==> config.mk <==
export PLATFORM = asap7
export DESIGN_NAME = sqm_bus_writer
export DESIGN_NICKNAME = d
export VERILOG_FILES = /design/src/rtl/sqm_pkg.sv /design/src/rtl/sqm_cmd_fifo.sv /design/src/rtl/sqm_bus_writer.sv
export SDC_FILE = /design/constraint.sdc
export NUM_CORES = 1
export LEC_CHECK = 0
export BUFFER_PORTS_ARGS = -buffer_cell BUFx4_ASAP7_75t_R
export CAP_MARGIN = 30
export CORE_UTILIZATION = 45
export CORNER = TC
export CTS_CLUSTER_SIZE = 20
export DETAILED_ROUTE_END_ITERATION = 10
export GPL_TIMING_DRIVEN = 0
export PLACE_DENSITY = 0.66
export RECOVER_POWER = 100
export SLEW_MARGIN = 20
export SYNTH_ARGS = -nofsm -noshare
export SYNTH_HDL_FRONTEND = slang
export SYNTH_HIERARCHICAL = 1
export SYNTH_MINIMUM_KEEP_SIZE = 0
export SYNTH_SLANG_ARGS = --single-unit
==> constraint.sdc <==
# times in ps, capacitances in fF
create_clock -name clk -period 285 [get_ports clk]
set_input_delay 57 -clock clk [delete_from_list [all_inputs] [get_ports clk]]
set_output_delay 57 -clock clk [all_outputs]
set_load 1 [all_outputs]
==> src/rtl/sqm_pkg.sv <==
// sqm_pkg: shared types and constants for the PSG (capcom-style) bus writer.
//   state_t  - bus-writer FSM states
//   cmd_t    - queued command payload {register index, data}
//   ADR_*    - bus_adr phase encodings
//   DEF_*    - default timing / depth parameters
package sqm_pkg;

  localparam int unsigned REG_W  = 4;
  localparam int unsigned DATA_W = 8;
  localparam int unsigned CMD_W  = REG_W + DATA_W;

  localparam int unsigned DEF_DEPTH    = 4;
  localparam int unsigned DEF_WR_WIDTH = 2;
  localparam int unsigned DEF_GAP      = 8;

  localparam logic ADR_INDEX = 1'b0;
  localparam logic ADR_DATA  = 1'b1;

  typedef struct packed {
    logic [REG_W-1:0]  idx;
    logic [DATA_W-1:0] data;
  } cmd_t;

  typedef enum logic [2:0] {
    ST_IDLE,
    ST_A_SETUP,
    ST_A_STROBE,
    ST_A_HOLD,
    ST_D_SETUP,
    ST_D_STROBE,
    ST_D_HOLD,
    ST_GAP
  } state_t;

  function automatic int unsigned max_u(input int unsigned a, input int unsigned b);
    return (a > b) ? a : b;
  endfunction

endpackage

==> src/rtl/sqm_cmd_fifo.sv <==
// sqm_cmd_fifo: command FIFO, DEPTH entries of cmd_t (12 bits).
//   clk, reset     - clock, async active-high reset (empties the FIFO)
//   push, wdata    - write request and payload (ignored while full)
//   pop, rdata     - read request and head-of-queue payload (ignored while empty)
//   full, empty    - occupancy flags
module sqm_cmd_fifo
  import sqm_pkg::*;
#(
  parameter int unsigned DEPTH = DEF_DEPTH
) (
  input  logic clk,
  input  logic reset,
  input  logic push,
  input  cmd_t wdata,
  input  logic pop,
  output cmd_t rdata,
  output logic full,
  output logic empty
);

  localparam int unsigned AW = (DEPTH > 1) ? $clog2(DEPTH) : 1;
  localparam int unsigned PW = AW + 1;

  cmd_t          mem [DEPTH];
  logic [PW-1:0] wr_ptr;
  logic [PW-1:0] rd_ptr;
  logic          do_push;
  logic          do_pop;

  // Extra pointer bit separates full (wrapped once more) from empty.
  assign full    = (wr_ptr[AW] != rd_ptr[AW]) && (wr_ptr[AW-1:0] == rd_ptr[AW-1:0]);
  assign empty   = (wr_ptr == rd_ptr);
  assign do_push = push && !full;
  assign do_pop  = pop && !empty;
  assign rdata   = mem[rd_ptr[AW-1:0]];

  // Pointer update
  always_ff @(posedge clk or posedge reset) begin
    if (reset) begin
      wr_ptr <= '0;
      rd_ptr <= '0;
    end else begin
      if (do_push) wr_ptr <= wr_ptr + PW'(1);
      if (do_pop)  rd_ptr <= rd_ptr + PW'(1);
    end
  end

  // Storage
  always_ff @(posedge clk) begin
    if (do_push) mem[wr_ptr[AW-1:0]] <= wdata;
  end

endmodule

==> src/rtl/sqm_bus_writer.sv <==
// sqm_bus_writer: queues {register, data} commands and replays each one as an
// index write followed by a data write on a PSG-style bus, then idles GAP cycles.
//   clk, reset                      - clock, async active-high reset
//   cmd_valid, cmd_reg, cmd_data    - command input (accepted when cmd_ready)
//   cmd_ready                       - FIFO not full
//   bus_adr, bus_dout               - latch select (index/data) and bus data
//   bus_cs_n, bus_wr_n              - active-low chip select and write strobe
//   busy                            - FIFO non-empty or a command in flight
module sqm_bus_writer
  import sqm_pkg::*;
#(
  parameter int unsigned DEPTH    = DEF_DEPTH,
  parameter int unsigned WR_WIDTH = DEF_WR_WIDTH,
  parameter int unsigned GAP      = DEF_GAP
) (
  input  logic              clk,
  input  logic              reset,
  input  logic              cmd_valid,
  input  logic [REG_W-1:0]  cmd_reg,
  input  logic [DATA_W-1:0] cmd_data,
  output logic              cmd_ready,
  output logic              bus_adr,
  output logic [DATA_W-1:0] bus_dout,
  output logic              bus_cs_n,
  output logic              bus_wr_n,
  output logic              busy
);

  localparam int unsigned CNT_MAX = max_u(max_u(WR_WIDTH, GAP), 1);
  localparam int unsigned CNT_W   = $clog2(CNT_MAX + 1);
  localparam logic [CNT_W-1:0] WR_LAST  = CNT_W'(WR_WIDTH - 1);
  localparam logic [CNT_W-1:0] GAP_LAST = CNT_W'((GAP == 0) ? 0 : GAP - 1);

  state_t           state;
  logic [CNT_W-1:0] cnt;
  cmd_t             cur;
  cmd_t             fifo_head;
  cmd_t             push_cmd;
  logic             fifo_full;
  logic             fifo_empty;
  logic             pop_c;

  assign push_cmd  = {cmd_reg, cmd_data};
  assign cmd_ready = !fifo_full;

  // Pop from IDLE, or straight out of the final idle cycle of a command so
  // back-to-back commands run with no extra IDLE bubble.
  assign pop_c = !fifo_empty &&
                 ((state == ST_IDLE) ||
                  ((state == ST_D_HOLD) && (GAP == 0)) ||
                  ((state == ST_GAP) && (cnt == GAP_LAST)));

  sqm_cmd_fifo #(
    .DEPTH (DEPTH)
  ) u_fifo (
    .clk   (clk),
    .reset (reset),
    .push  (cmd_valid),
    .wdata (push_cmd),
    .pop   (pop_c),
    .rdata (fifo_head),
    .full  (fifo_full),
    .empty (fifo_empty)
  );

  // Bus FSM; outputs are registered from the state held during the cycle, so
  // bus_adr/bus_dout only load while in A_SETUP/D_SETUP.
  always_ff @(posedge clk or posedge reset) begin
    if (reset) begin
      state    <= ST_IDLE;
      cnt      <= '0;
      cur      <= '0;
      bus_adr  <= ADR_INDEX;
      bus_dout <= '0;
      bus_cs_n <= 1'b1;
      bus_wr_n <= 1'b1;
      busy     <= 1'b0;
    end else begin
      busy     <= (state != ST_IDLE) || !fifo_empty;
      bus_cs_n <= 1'b1;
      bus_wr_n <= 1'b1;
      if (pop_c) cur <= fifo_head;
      case (state)
        ST_IDLE: begin
          if (pop_c) state <= ST_A_SETUP;
        end
        ST_A_SETUP: begin
          bus_adr  <= ADR_INDEX;
          bus_dout <= DATA_W'(cur.idx);
          bus_cs_n <= 1'b0;
          cnt      <= '0;
          state    <= ST_A_STROBE;
        end
        ST_A_STROBE: begin
          bus_cs_n <= 1'b0;
          bus_wr_n <= 1'b0;
          if (cnt == WR_LAST) state <= ST_A_HOLD;
          else                cnt   <= cnt + CNT_W'(1);
        end
        ST_A_HOLD: begin
          bus_cs_n <= 1'b0;
          state    <= ST_D_SETUP;
        end
        ST_D_SETUP: begin
          bus_adr  <= ADR_DATA;
          bus_dout <= cur.data;
          bus_cs_n <= 1'b0;
          cnt      <= '0;
          state    <= ST_D_STROBE;
        end
        ST_D_STROBE: begin
          bus_cs_n <= 1'b0;
          bus_wr_n <= 1'b0;
          if (cnt == WR_LAST) state <= ST_D_HOLD;
          else                cnt   <= cnt + CNT_W'(1);
        end
        ST_D_HOLD: begin
          bus_cs_n <= 1'b0;
          cnt      <= '0;
          if (GAP != 0)  state <= ST_GAP;
          else if (pop_c) state <= ST_A_SETUP;
          else            state <= ST_IDLE;
        end
        ST_GAP: begin
          if (cnt == GAP_LAST) state <= pop_c ? ST_A_SETUP : ST_IDLE;
          else                 cnt   <= cnt + CNT_W'(1);
        end
        default: state <= ST_IDLE;
      endcase
    end
  end

endmodule

# Yosys cells after proc, flatten, opt, wreduce, memory -nomap -nowiden
# Memories as Yosys holds them, arrays and structs flattened. A register that Yosys moved wholly into a read port is not among the register bits.
# Cells that the tools add are included.
# Widths: inputs -> output; s select.
# op_classes
add_sub_neg	3
multipliers	0
n_div	0
n_lt_le_gt_ge	0
eq_ne	18
shift	0
mux	15
bitwise_logic	0
reduce_logical	18
# ops
op	n
$pmux 3 s8	1
$pmux 8 s2	1
$eq 3x3->1 const B	4
$mux 3	4
$pmux 4 s3	1
$ne 2x2->1 const B	5
$mux 4	2
$add 3x1->3 const B	2
$eq 3x2->1 const B	2
$reduce_bool 3->1	2
$reduce_or 6->1	1
$logic_and 1x1->1	5
$mux 1	5
$add 4x1->4 const B	1
$eq 4x1->1 const B	1
$eq 4x3->1 const B	1
$reduce_and 4->1	1
$eq 3x1->1 const B	1
$eq 3x3->1	1
$logic_not 3->1	1
$reduce_and 3->1	1
$reduce_or 3->1	1
$eq 2x2->1	1
$logic_not 1->1	2
6 further kinds	7
# word_totals
ff_bits	25
latchBits	0
mem_bits_rw	48
romBits	0
word_cells	64
memories	1
# mem_list
memory	depth	width	read_ports	rd_ports_with_merged_regs	wr	line_no	text
u_fifo.mem	4	12	1	1	1	sqm_cmd_fifo.sv:24	cmd_t mem [DEPTH];

# Logic depth before layout (Yosys ltp)
# Gate-level depths: netlist of run 1.
# logic_depth
depth_word	7
depth_mapped	9

# Hierarchy
# Netlist of run 1, hierarchy kept.
# by_module_without_submodules
mod	instances	cells_each	area_per_inst_um2	seq_area_each_um2
sqm_cmd_fifo	1	305	38.666	16.271
sqm_bus_writer	1	168	24.524	11.751

# Least setup slack after synthesis of run 1
# OpenSTA, ideal clock, no wires.
# synth_timing
kind	reg2reg
from	register u_fifo.wr_ptr[0]
to	register u_fifo.rd_ptr[2]
setup_ps	18.9
arrival_time_ps	288.2
required_ps	266.1
slack_ps	-22.1
path_stages_with_launch	9
n_path_buf	1
path_cell_list	DFFASRHQNx1 XOR2x1 OR2x2 NOR2x1 AO21x2 BUFx6f INVx4 OA211x2 XNOR2x2
# synth_between
elab_chain_len	4
# synth_rtl
element	line_no	text
from (decl)	sqm_cmd_fifo.sv:25	logic [PW-1:0] wr_ptr;
from (signal assigned)	sqm_cmd_fifo.sv:43	if (do_push) wr_ptr <= wr_ptr + PW'(1);
$eq 3x3->1	sqm_cmd_fifo.sv:32	assign empty = (wr_ptr == rd_ptr);
via fifo_empty	sqm_bus_writer.sv:40	logic fifo_empty;
$logic_not 1->1	sqm_bus_writer.sv:48	assign pop_c = !fifo_empty &&
$logic_and 1x1->1	sqm_bus_writer.sv:48	
via pop_c	sqm_bus_writer.sv:41	logic pop_c;
$logic_and 1x1->1	sqm_cmd_fifo.sv:34	assign do_pop = pop && !empty;
to (signal assigned)	sqm_cmd_fifo.sv:44	if (do_pop) rd_ptr <= rd_ptr + PW'(1);
to (decl)	sqm_cmd_fifo.sv:26	logic [PW-1:0] rd_ptr;
# The timed path passes the listed nets, and every way through them passes these cells.
# A chain may end at the register's enable or synchronous reset.

# Worst setup path in the final report of run 1
# layout_timing
from	register u_fifo.rd_ptr[1]
to	output cmd_ready
# layout_between
elab_chain_len	3
# layout_rtl
element	line_no	text
$eq 2x2->1	sqm_cmd_fifo.sv:31	assign full = (wr_ptr[AW] != rd_ptr[AW]) && (wr_ptr[AW-1:0] == rd_ptr[AW-1:0]);
$logic_and 1x1->1	sqm_cmd_fifo.sv:31	
via fifo_full	sqm_bus_writer.sv:39	logic fifo_full;
$logic_not 1->1	sqm_bus_writer.sv:44	assign cmd_ready = !fifo_full;
to (decl)	sqm_bus_writer.sv:21	output logic cmd_ready,
# The timed path passes the listed nets, and every way through them passes these cells.

==> results of run 1 <==
[flip-flops by register name, indices dropped and copies added (netlist names)]
signal	cells
busy	1
bus_cs_n	1
cnt	4
state	3
u_fifo/mem	48
bus_adr	1
bus_wr_n	1
cur	12
u_fifo/wr_ptr	3
bus_dout	8
u_fifo/rd_ptr	3
[worst max-delay path, cell delays in order, from the launching register on]
cell and delay [ps]:
DFFASRHQNx1 59, BUFx3 24, XOR2x1 28, OR3x1 32, INVx1 12, INVx1 11
BUFx4f 18
[cells in the mapped netlist, drive strengths merged, types with 2 or more instances]
cell type / count / area share, %
AND2: 8 / 1.1
AND3: 29 / 4.0
AND4: 2 / 0.32
AO21: 48 / 6.7
AO22: 2 / 0.42
AO222: 3 / 0.83
AO32: 2 / 0.37
AOI21: 24 / 4.4
BUF: 30 / 4.4
DFFASRHQN: 37 / 22
DFFHQN: 48 / 22
INV: 68 / 4.8
NAND2: 44 / 6.1
NOR2: 32 / 4.4
OA21: 30 / 4.8
OA211: 18 / 3.3
OA22: 7 / 1.6
OAI21: 4 / 0.74
OAI22: 9 / 2.1
OR2: 9 / 1.2
OR3: 4 / 0.55
TIEHI: 2 / 0.14
XNOR2: 6 / 1.5
XOR2: 3 / 0.81
[logic make-up (layout without fill, tap and decap cells)]
| kind of cell | after synthesis | in the layout |
|---|---|---|
| flip-flops | 85 | 85 |
| XOR/XNOR | 9 | 9 |
| AND/OR/NAND/NOR | 130 | 130 |
| buffers and inverters | 98 | 167 |
| AO/OA/AOI/OAI | 149 | 149 |
| other | 2 | 37 |
[layer usage]
layer | vias to the layer above | track usage, % | share of wire, %
M3 | 165 | 15.0 | 50
M1 | 1722 | - | -
M4 | 25 | 1.95 | 6.0
M2 | 2332 | 17.3 | 41
M6 | 0 | 0 | 0
M7 | - | 0 | 0
M5 | 0 | 2.53 | 2.4
[what timing repair did]
item,4_1_cts,5_1_grt
resized for setup,12,2
setup endpoints to repair,16,13
setup buffers,22,4
pin swaps,7,3
[worst max-delay path by stage]
stage	from	cells past startpoint	to
6_report	u_fifo/rd_ptr[1]	6	cmd_ready
5_1_grt	u_fifo/rd_ptr[1]	6	cmd_ready
4_1_cts	u_fifo/rd_ptr[0]	6	cmd_ready
3_5_place_dp	u_fifo/wr_ptr[0]	8	u_fifo/rd_ptr[2]
3_3_place_gp	u_fifo/wr_ptr[0]	8	u_fifo/rd_ptr[1]
2_1_floorplan	u_fifo/wr_ptr[0]	8	u_fifo/rd_ptr[2]
[power groups by stage]
stage / registers, W / logic (W) / clock network [W]
CTS: 0.000771 / 0.00113 / 0.000211
floorplan: 0.000779 / 0.000879 / 0
global route: 0.000784 / 0.00118 / 0.000221
global placement: 0.000794 / 0.00101 / 0
finish: 0.000772 / 0.00112 / 0.000206
detailed placement: 0.000796 / 0.00102 / 0
[layout make-up]
type | instances | share of cell area (%)
buffer | 28 | 3.62
clock buffer | 12 | 1.64
clock inverter | 4 | 0.509
inverter | 68 | 4.05
multi-input combinational | 288 | 39.8
sequential | 85 | 37.6
tap | 86 | 3.36
tie | 37 | 2.17
timing repair buffer | 55 | 7.26
[stage by stage]
stage,std cells,total power [W]
final,663,0.00210
after global routing,663,0.00219
after CTS,661,0.00211
after detailed placement,623,0.00181
after global placement,621,0.00180
after floorplan,508,0.00166
==> results.yml, run 1 <==
status:
  status: "finished with violations"
  failed_checks: "negative setup slack"
finish:
  antenna-diode-count: 0
  seq_area_um2: 28.0
  utilization_pct: 54.5
  fillers: 727
  synthToLayoutAreaGrowth_pct: 18.0
  final_common_cell: "INVx1"
  finalNetCount: 587
  layout_common_cells: "67 x INVx1, 48 x DFFHQNx1, 47 x AO21x1"
  multi_input_area_um2: 29.7
  layout-drive-gt1-share_pct: 32.6
  fin_area_um2: 74.5
timing:
  drv_slew: 0
  fin_crit_ps: 307
  maxSlewHeadroom_pct: 73.3
  fin_crit_sh_pct: 108
  clock_skew_ps: 4.69
  tightest_slew_ps: 85.5
  hold_viol_final: 0
  rsz0062_at_grt: "true"
  setup_ws_ps: -22.2
  timing.fmax_mhz: 3260
  fin_hold_ws_ps: 5.22
  setup_viol: 3
  setup_tns_ps: -30.2
clock_tree:
  root_buffer: "BUFx4"
  cts_tree: "done"
  postCtsHoldBufs: 0
  numCtsBuffers: 9
  clkLatencyLatePin_ps: 65
  clockBufferDepth: 2
  cts.clk_slew.worst_paths_ps: 26
  htreeDepth: 3
  numClockSinks: 85
yosys:
  yosysUniqueCellTypes: 33
  yosys.area_share.simple_pct: 18.1
  synth_warnings: 33
  syn_inst: 473
  ys_seq_elements: 85
  synth-xor-area-share_pct: 2.33
  syn_avg_cell_area_um2: 0.134
  async_reset_ff_share_pct: 43.5
  synthesis.area_um2: 63.2
  ys.flop_type: "DFFHQNx1"
  yosysSeqAreaShare_pct: 44.3
  synth_fa_ha_area_share_pct: 0
  synth_comb_area_leader: "compound AO/OA/AOI/OAI gates"
  synth-compound-area-share_pct: 25.9
power_and_ir_drop:
  peakVddDrop_v: 0.00669
  clkPwrFrac_pct: 9.8
  cellPowerDensity_nw_per_um2: 28200
  swShare_pct: 37.0
  p_sw_w: 0.000779
  internal_power_w: 0.00132
  p_leak_nw: 60.4
  combPwrFrac_pct: 53.5
  seqPwrFrac_pct: 36.7
critical_path:
  critPathCaptureType: "primary output"
  crit_type: "flop to primary output"
  crit_path_start_kind: "flop"
  timing.reg2reg.setup_slack_ps: -5
  cp.arrival_ps: 250
  reg2regPathDepth: 9
  crit_fanout: 3
  rr_endpoint: "u_fifo/rd_ptr[2]"
  r2r_start: "u_fifo/rd_ptr[1]"
  timing.critical_path.required_ps: 228
detailed_routing:
  drt-initial-drc-count: 73
  drt-m2-wl_um: 459
  drc_errors: 0
  routed_wl_um: 1120
  antenna_left: 0
  vias: 4244
  via_per_inst: 6.40
  wl_per_cell_um: 1.69
  firstDrtPassIters: 2
  wl_m4_um: 67
  m3_length_um: 565
place:
  hpwl_um: 848
  dp_slack_ps: -45.8
  place.gp.congestion: 0.514
  io_buffers: 27
  place_area_um2: 70.3
global_route:
  grt_pass1_wl_um: 1890
  overflow: 0
  track_usage_pct: 7.52
  grt_max_degree: 15
  grt_pass1_vias: 4006
floorplanning:
  floorplan.initialDensity_pct: 46.2
  die_area_um2: 192
  fp.dieW_um: 13.8
  core_area_um2: 137
  num_rows: 43
  die_h_um: 13.8
  ios: 28
job:
  cap_violations: 0
min_path:
  worstHoldPathType: "input port to async pin"
No activity file was read; power rests on OpenSTA's default activity.
==> inputs of run 2 (changes only) <==
Settings changed: CORE_ASPECT_RATIO set to 1.5.
==> run 2 against run 1 <==
Net effect: the flow still finishes with violations (negative setup slack); clock-buffer cell count decreased by 1; cell area increased by 1.3%; largest power group unchanged; first-iteration DRC count decreased by 2.7%; combinational power decreased by 4%; largest cell class unchanged; worst setup slack got worse by 2.4 ps; register-to-register slack got worse by 4 ps; critical path depth decreased by 1; sequential power increased by 0.6%; via count decreased by 1.3%; global-route usage increased by 0.21 points; non-clock buffer count decreased by 8; sequential share of layout area decreased by 0.49 points.
==> results.yml, run 2 (same netlist as run 1, synthesis figures left out) <==
floorplanning:
  die_area_um2: 193
  floorplan.initialDensity_pct: 45.9
  die_h_um: 16.5
  core_area_um2: 138
  fp.dieW_um: 11.7
  ios: 28
  num_rows: 53
timing:
  rsz0062_at_grt: "true"
  fin_hold_ws_ps: 3.87
  maxSlewHeadroom_pct: 77.3
  setup_viol: 4
  tightest_slew_ps: 72.6
  hold_viol_final: 0
  setup_ws_ps: -24.6
  fin_crit_sh_pct: 109
  timing.fmax_mhz: 3230
  fin_crit_ps: 310
  clock_skew_ps: 4.79
  drv_slew: 0
critical_path:
  crit_path_start_kind: "flop"
  crit_slowest_cell: "DFFASRHQNx1"
  cp_common_cell: "INVx1"
  crit_path_max_incr_delay_ps: 67
  cp_cell_sequence: "XNOR2x2 -> OR3x1 -> INVx1 -> INVx1 -> BUFx4f"
  reg2regPathDepth: 9
  cp.arrival_ps: 253
  timing.critical_path.required_ps: 228
  timing.reg2reg.setup_slack_ps: -9
  rr_endpoint: "u_fifo/rd_ptr[2]"
  critPathCaptureType: "primary output"
  crit_type: "flop to primary output"
  crit_fanout: 4
  r2r_start: "u_fifo/wr_ptr[1]"
clock_tree:
  htreeDepth: 3
  clkLatencyLatePin_ps: 65
  postCtsHoldBufs: 0
  cts.clk_slew.worst_paths_ps: 29
  clockBufferDepth: 2
  root_buffer: "BUFx4"
  cts_tree: "done"
  numCtsBuffers: 9
  numClockSinks: 85
detailed_routing:
  wl_m4_um: 46
  routed_wl_um: 1150
  drt-initial-drc-count: 71
  via_per_inst: 6.21
  drt-m2-wl_um: 416
  vias: 4190
  wl_per_cell_um: 1.70
  highest_layer: "M5"
  firstDrtPassIters: 4
  drc_errors: 0
  antenna_left: 0
  m3_length_um: 655
finish:
  layout_common_cells: "67 x INVx1, 48 x DFFHQNx1, 47 x AO21x1"
  utilization_pct: 54.9
  final_common_cell: "INVx1"
  finalNetCount: 579
  fillers: 754
  fin_area_um2: 75.5
  synthToLayoutAreaGrowth_pct: 19.5
  largest_register_ffs: 48
  layout-drive-gt1-share_pct: 32.0
  antenna-diode-count: 0
place:
  hpwl_um: 886
  dp_slack_ps: -46.3
  place_area_um2: 70.9
  place.gp.congestion: 0.531
  io_buffers: 27
power_and_ir_drop:
  cellPowerDensity_nw_per_um2: 28200
  totalPowerFinal_w: 0.00213
  peakVddDrop_v: 0.00648
  p_leak_nw: 60.5
status:
  failed_checks: "negative setup slack"
  status: "finished with violations"
job:
  cap_violations: 0
global_route:
  track_usage_pct: 7.73
  grt_pass1_wl_um: 1940
  grt_max_degree: 17
  grt_pass1_vias: 4146
  overflow: 0
min_path:
  worstHoldPathType: "input port to async pin"
==> run 2: cell count changes in the layout (fill, tap and decap cells not counted) <==
cell,delta
INVx6,+1
INVx5,-1
BUFx4f,-2
CKINVDCx5p33,+2
BUFx6f,-3
BUFx3,-17
BUFx24,+2
BUFx2,+10
BUFx12f,+1
NAND2x2,+2
INVx4,-1
NAND2x1,-2
==> run 2: metal layers <==
metal,track usage (%),up-vias
M7,0,-
M6,0,0
M5,2.01,0
M4,1.71,21
M3,18.2,107
M2,15.2,2356
M1,-,1706
==> run 2: what timing repair did <==
| item | in CTS | in global routing |
|---|---|---|
| pin swaps | 3 | 3 |
| gates resized for setup | 20 | 1 |
| setup buffers | 18 | 0 |
| setup endpoints to repair | 16 | 16 |
| gates cloned | 1 | 0 |
==> run 2: area by class of cell <==
type                       instances  area (um^2)  area share [%]
multi-input combinational        288         29.8            39.4
sequential                        85         28.0            37.1
timing repair buffer              48         4.80            6.35
tap                              106         3.09            4.09
inverter                          68         3.03            4.02
buffer                            27         2.45            3.24
clock buffer                      11         1.79            2.37
tie                               37         1.62            2.14
clock inverter                     5        0.933            1.24
==> run 2: per-stage QoR <==
stage / TNS [ps] / instances
3_5_place_dp: -149 / 643
3_3_place_gp: -142 / 641
5_1_grt: -116 / 675
4_1_cts: -57.0 / 678
6_report: -47.4 / 675
2_1_floorplan: -45.2 / 508
==> run 2: worst max-delay path, delay by kind of cell, from the launching register on <==
family,cells,cell delay [ps]
DFF,1,67
xor gates and xnor gates,1,47
buffers and inverters,3,41
and+or+nand+nor,1,31
==> run 2: power breakdown <==
| group | internal, W | switching, W | total (W) |
|---|---|---|---|
| clock | 0.000138 | 0.000138 | 0.000276 |
| sequential | 0.000642 | 0.000134 | 0.000777 |
| combinational | 0.000562 | 0.000517 | 0.00108 |
==> run 2: how the worst max path moves through the flow <==
stage	start	to	slack [ps]	cells after the start
global placement	u_fifo/wr_ptr[0]	u_fifo/rd_ptr[2]	-45	8
finish	u_fifo/rd_ptr[2]	cmd_ready	-25	5
floorplan	u_fifo/wr_ptr[0]	u_fifo/rd_ptr[2]	-21	8
global route	u_fifo/wr_ptr[1]	cmd_ready	-34	6
CTS	u_fifo/rd_ptr[0]	cmd_ready	-25	6
detailed placement	u_fifo/wr_ptr[0]	u_fifo/rd_ptr[2]	-46	8
==> inputs of run 3 (changes only) <==
Settings changed: BUFFER_PORTS_ARGS -buffer_cell BUFx4_ASAP7_75t_R to unset, DONT_BUFFER_PORTS set to 1, PLACE_DENSITY 0.66 to unset.
==> run 3 against run 2 <==
Net effect: the run still ends with negative setup slack unresolved; sequential power down 0.5%; worst setup slack better by 16 ps; non-clock buffer count down 9; cell area down 3.1%; hold slack worse by 2.6 ps; clock-buffer cell count unchanged; global-route usage about the same; combinational power about the same; utilization down 1.7 points; critical path type is now flop to flop.
==> results.yml, run 3 (same netlist as run 1, synthesis figures left out) <==
critical_path:
  crit_fanout: 5
  cp.arrival_ps: 342
  cp_cell_sequence: "BUFx6f -> XOR2x1 -> OR2x2 -> NOR2x2 -> AO21x2 -> BUFx6f -> INVx4 -> OA211x2 -> XNOR2x2"
  cp_common_cell: "BUFx6f"
  critPathCaptureType: "flop"
  crit_path_max_incr_delay_ps: 64
  timing.critical_path.required_ps: 333
  crit_slowest_cell: "DFFASRHQNx1"
  crit_path_start_kind: "flop"
  crit_type: "flop to flop"
finish:
  largest_register_ffs: 48
  finalNetCount: 570
  final_common_cell: "INVx1"
  utilization_pct: 53.2
  layout_common_cells: "67 x INVx1, 48 x DFFHQNx1, 47 x AO21x1"
  synthToLayoutAreaGrowth_pct: 15.8
  layout-drive-gt1-share_pct: 30.4
  fillers: 728
  fin_area_um2: 73.2
  antenna-diode-count: 0
place:
  hpwl_um: 891
  dp_slack_ps: -45.1
  io_buffers: 0
  place.gp.congestion: 0.524
  place_area_um2: 68.1
clock_tree:
  cts.clk_slew.worst_paths_ps: 28
  clkLatencyLatePin_ps: 65
  htreeDepth: 3
  numCtsBuffers: 9
  clockBufferDepth: 2
  numClockSinks: 85
  root_buffer: "BUFx4"
  cts_tree: "done"
global_route:
  overflow: 0
  grt_pass1_wl_um: 1910
  track_usage_pct: 7.71
  grt_max_degree: 16
  grt_pass1_vias: 3919
status:
  failed_checks: "negative setup slack"
  status: "finished with violations"
detailed_routing:
  routed_wl_um: 1150
  firstDrtPassIters: 4
  drc_errors: 0
  vias: 4158
  antenna_left: 0
  drt-initial-drc-count: 100
  via_per_inst: 6.24
  wl_per_cell_um: 1.73
floorplanning:
  fp.dieW_um: 11.7
  die_area_um2: 193
  floorplan.initialDensity_pct: 45.9
  die_h_um: 16.5
  core_area_um2: 138
  ios: 28
  num_rows: 53
timing:
  rsz0062_at_grt: "true"
  setup_viol: 5
  setup_tns_ps: -21.4
  fin_crit_sh_pct: 103
  setup_ws_ps: -8.35
  hold_viol_final: 0
  clock_skew_ps: 5.21
  timing.fmax_mhz: 3410
  tightest_slew_ps: 73.3
  drv_slew: 0
  fin_crit_ps: 293
  maxSlewHeadroom_pct: 77.1
power_and_ir_drop:
  cellPowerDensity_nw_per_um2: 28200
  peakVddDrop_v: 0.00767
  p_leak_nw: 56.1
min_path:
  worstHoldPathType: "input port to async pin"
job:
  cap_violations: 0
[run 3: changes by cell type in the layout (fill, tap and decap cells not counted), moves of 2 or more]
cell / before / now
BUFx4: 35 / 9
BUFx2: 29 / 44
BUFx3: 11 / 14
NAND2x1: 39 / 42
NAND2x2: 5 / 2
CKINVDCx5p33: 2 / 0
INVx3: 1 / 3
INVx5: 2 / 0
[run 3: path summary, 6_finish.rpt]
path / startpoint / slack [ps] / depth (start not counted) / end
setup / recovery: u_fifo/wr_ptr[1] / -8 / 9 / u_fifo/rd_ptr[2]
hold / removal: reset / 1 / 2 / bus_adr
setup reg to reg: u_fifo/wr_ptr[1] / -8 / 9 / u_fifo/rd_ptr[2]
hold reg to reg: u_fifo/mem[2][7] / 53 / 1 / u_fifo/mem[2][7]
max in group asynchronous: reset / 135 / 4 / bus_wr_n
min in group clk: cmd_data[1] / 3 / 2 / u_fifo/mem[2][1]
[run 3: per-stage QoR]
stage / hold WS [ps] / instances / total power [W]
after floorplan: 48.5 / 508 / 0.00166
after detailed placement: 53.0 / 616 / 0.00177
after global placement: 52.4 / 614 / 0.00176
final: 1.26 / 666 / 0.00206
after CTS: 1.25 / 663 / 0.00208
after global routing: 0.165 / 666 / 0.00215
[run 3: report_power, final]
group | switching [W] | internal, W | leakage [nW]
sequential | 0.000130 | 0.000643 | 17.9
clock | 0.000130 | 0.000108 | 2.49
combinational | 0.000513 | 0.000539 | 35.7
[run 3: worst max-delay path, delay by kind of cell (launching register included)]
kind / cells / cell delay, ps
compound gates: 2 / 58
xor+xnor: 2 / 56
buf+inv: 3 / 50
flops: 1 / 64
simple gates: 2 / 46
[run 3: layout make-up]
| type | instances | area (um^2) | area share (%) |
|---|---|---|---|
| plain buffers | 29 | 2.68 | 3.67 |
| clock buffers | 11 | 1.47 | 2.01 |
| clock inverters | 5 | 0.685 | 0.937 |
| inverters | 68 | 3.02 | 4.13 |
| multi-input cells | 288 | 29.5 | 40.4 |
| flip-flops and latches | 85 | 28.0 | 38.3 |
| well taps | 106 | 3.09 | 4.22 |
| tie cells | 37 | 1.62 | 2.21 |
| repair buffers | 37 | 3.03 | 4.15 |
[run 3: per-layer routing]
metal  share of wire, %  up-vias  global-route usage [%]  routed length [um]
M1                    -     1688                       -                   -
M2                   36     2265                    15.4                 416
M3                   55      171                    17.4                 639
M4                  5.2       34                    1.56                  60
M5                  3.3        0                    2.85                  38
M6                    0        0                       0                   0
M7                    0        -                       0                   0
[run 3: repair_timing]
item                                    in CTS  in global routing
pin swaps                                    4                  6
resized for setup                            9                  5
hold endpoints to repair                    37                  0
setup buffers                               17                  4
endpoints found under the setup margin      16                 14
hold buffers                                14                  0
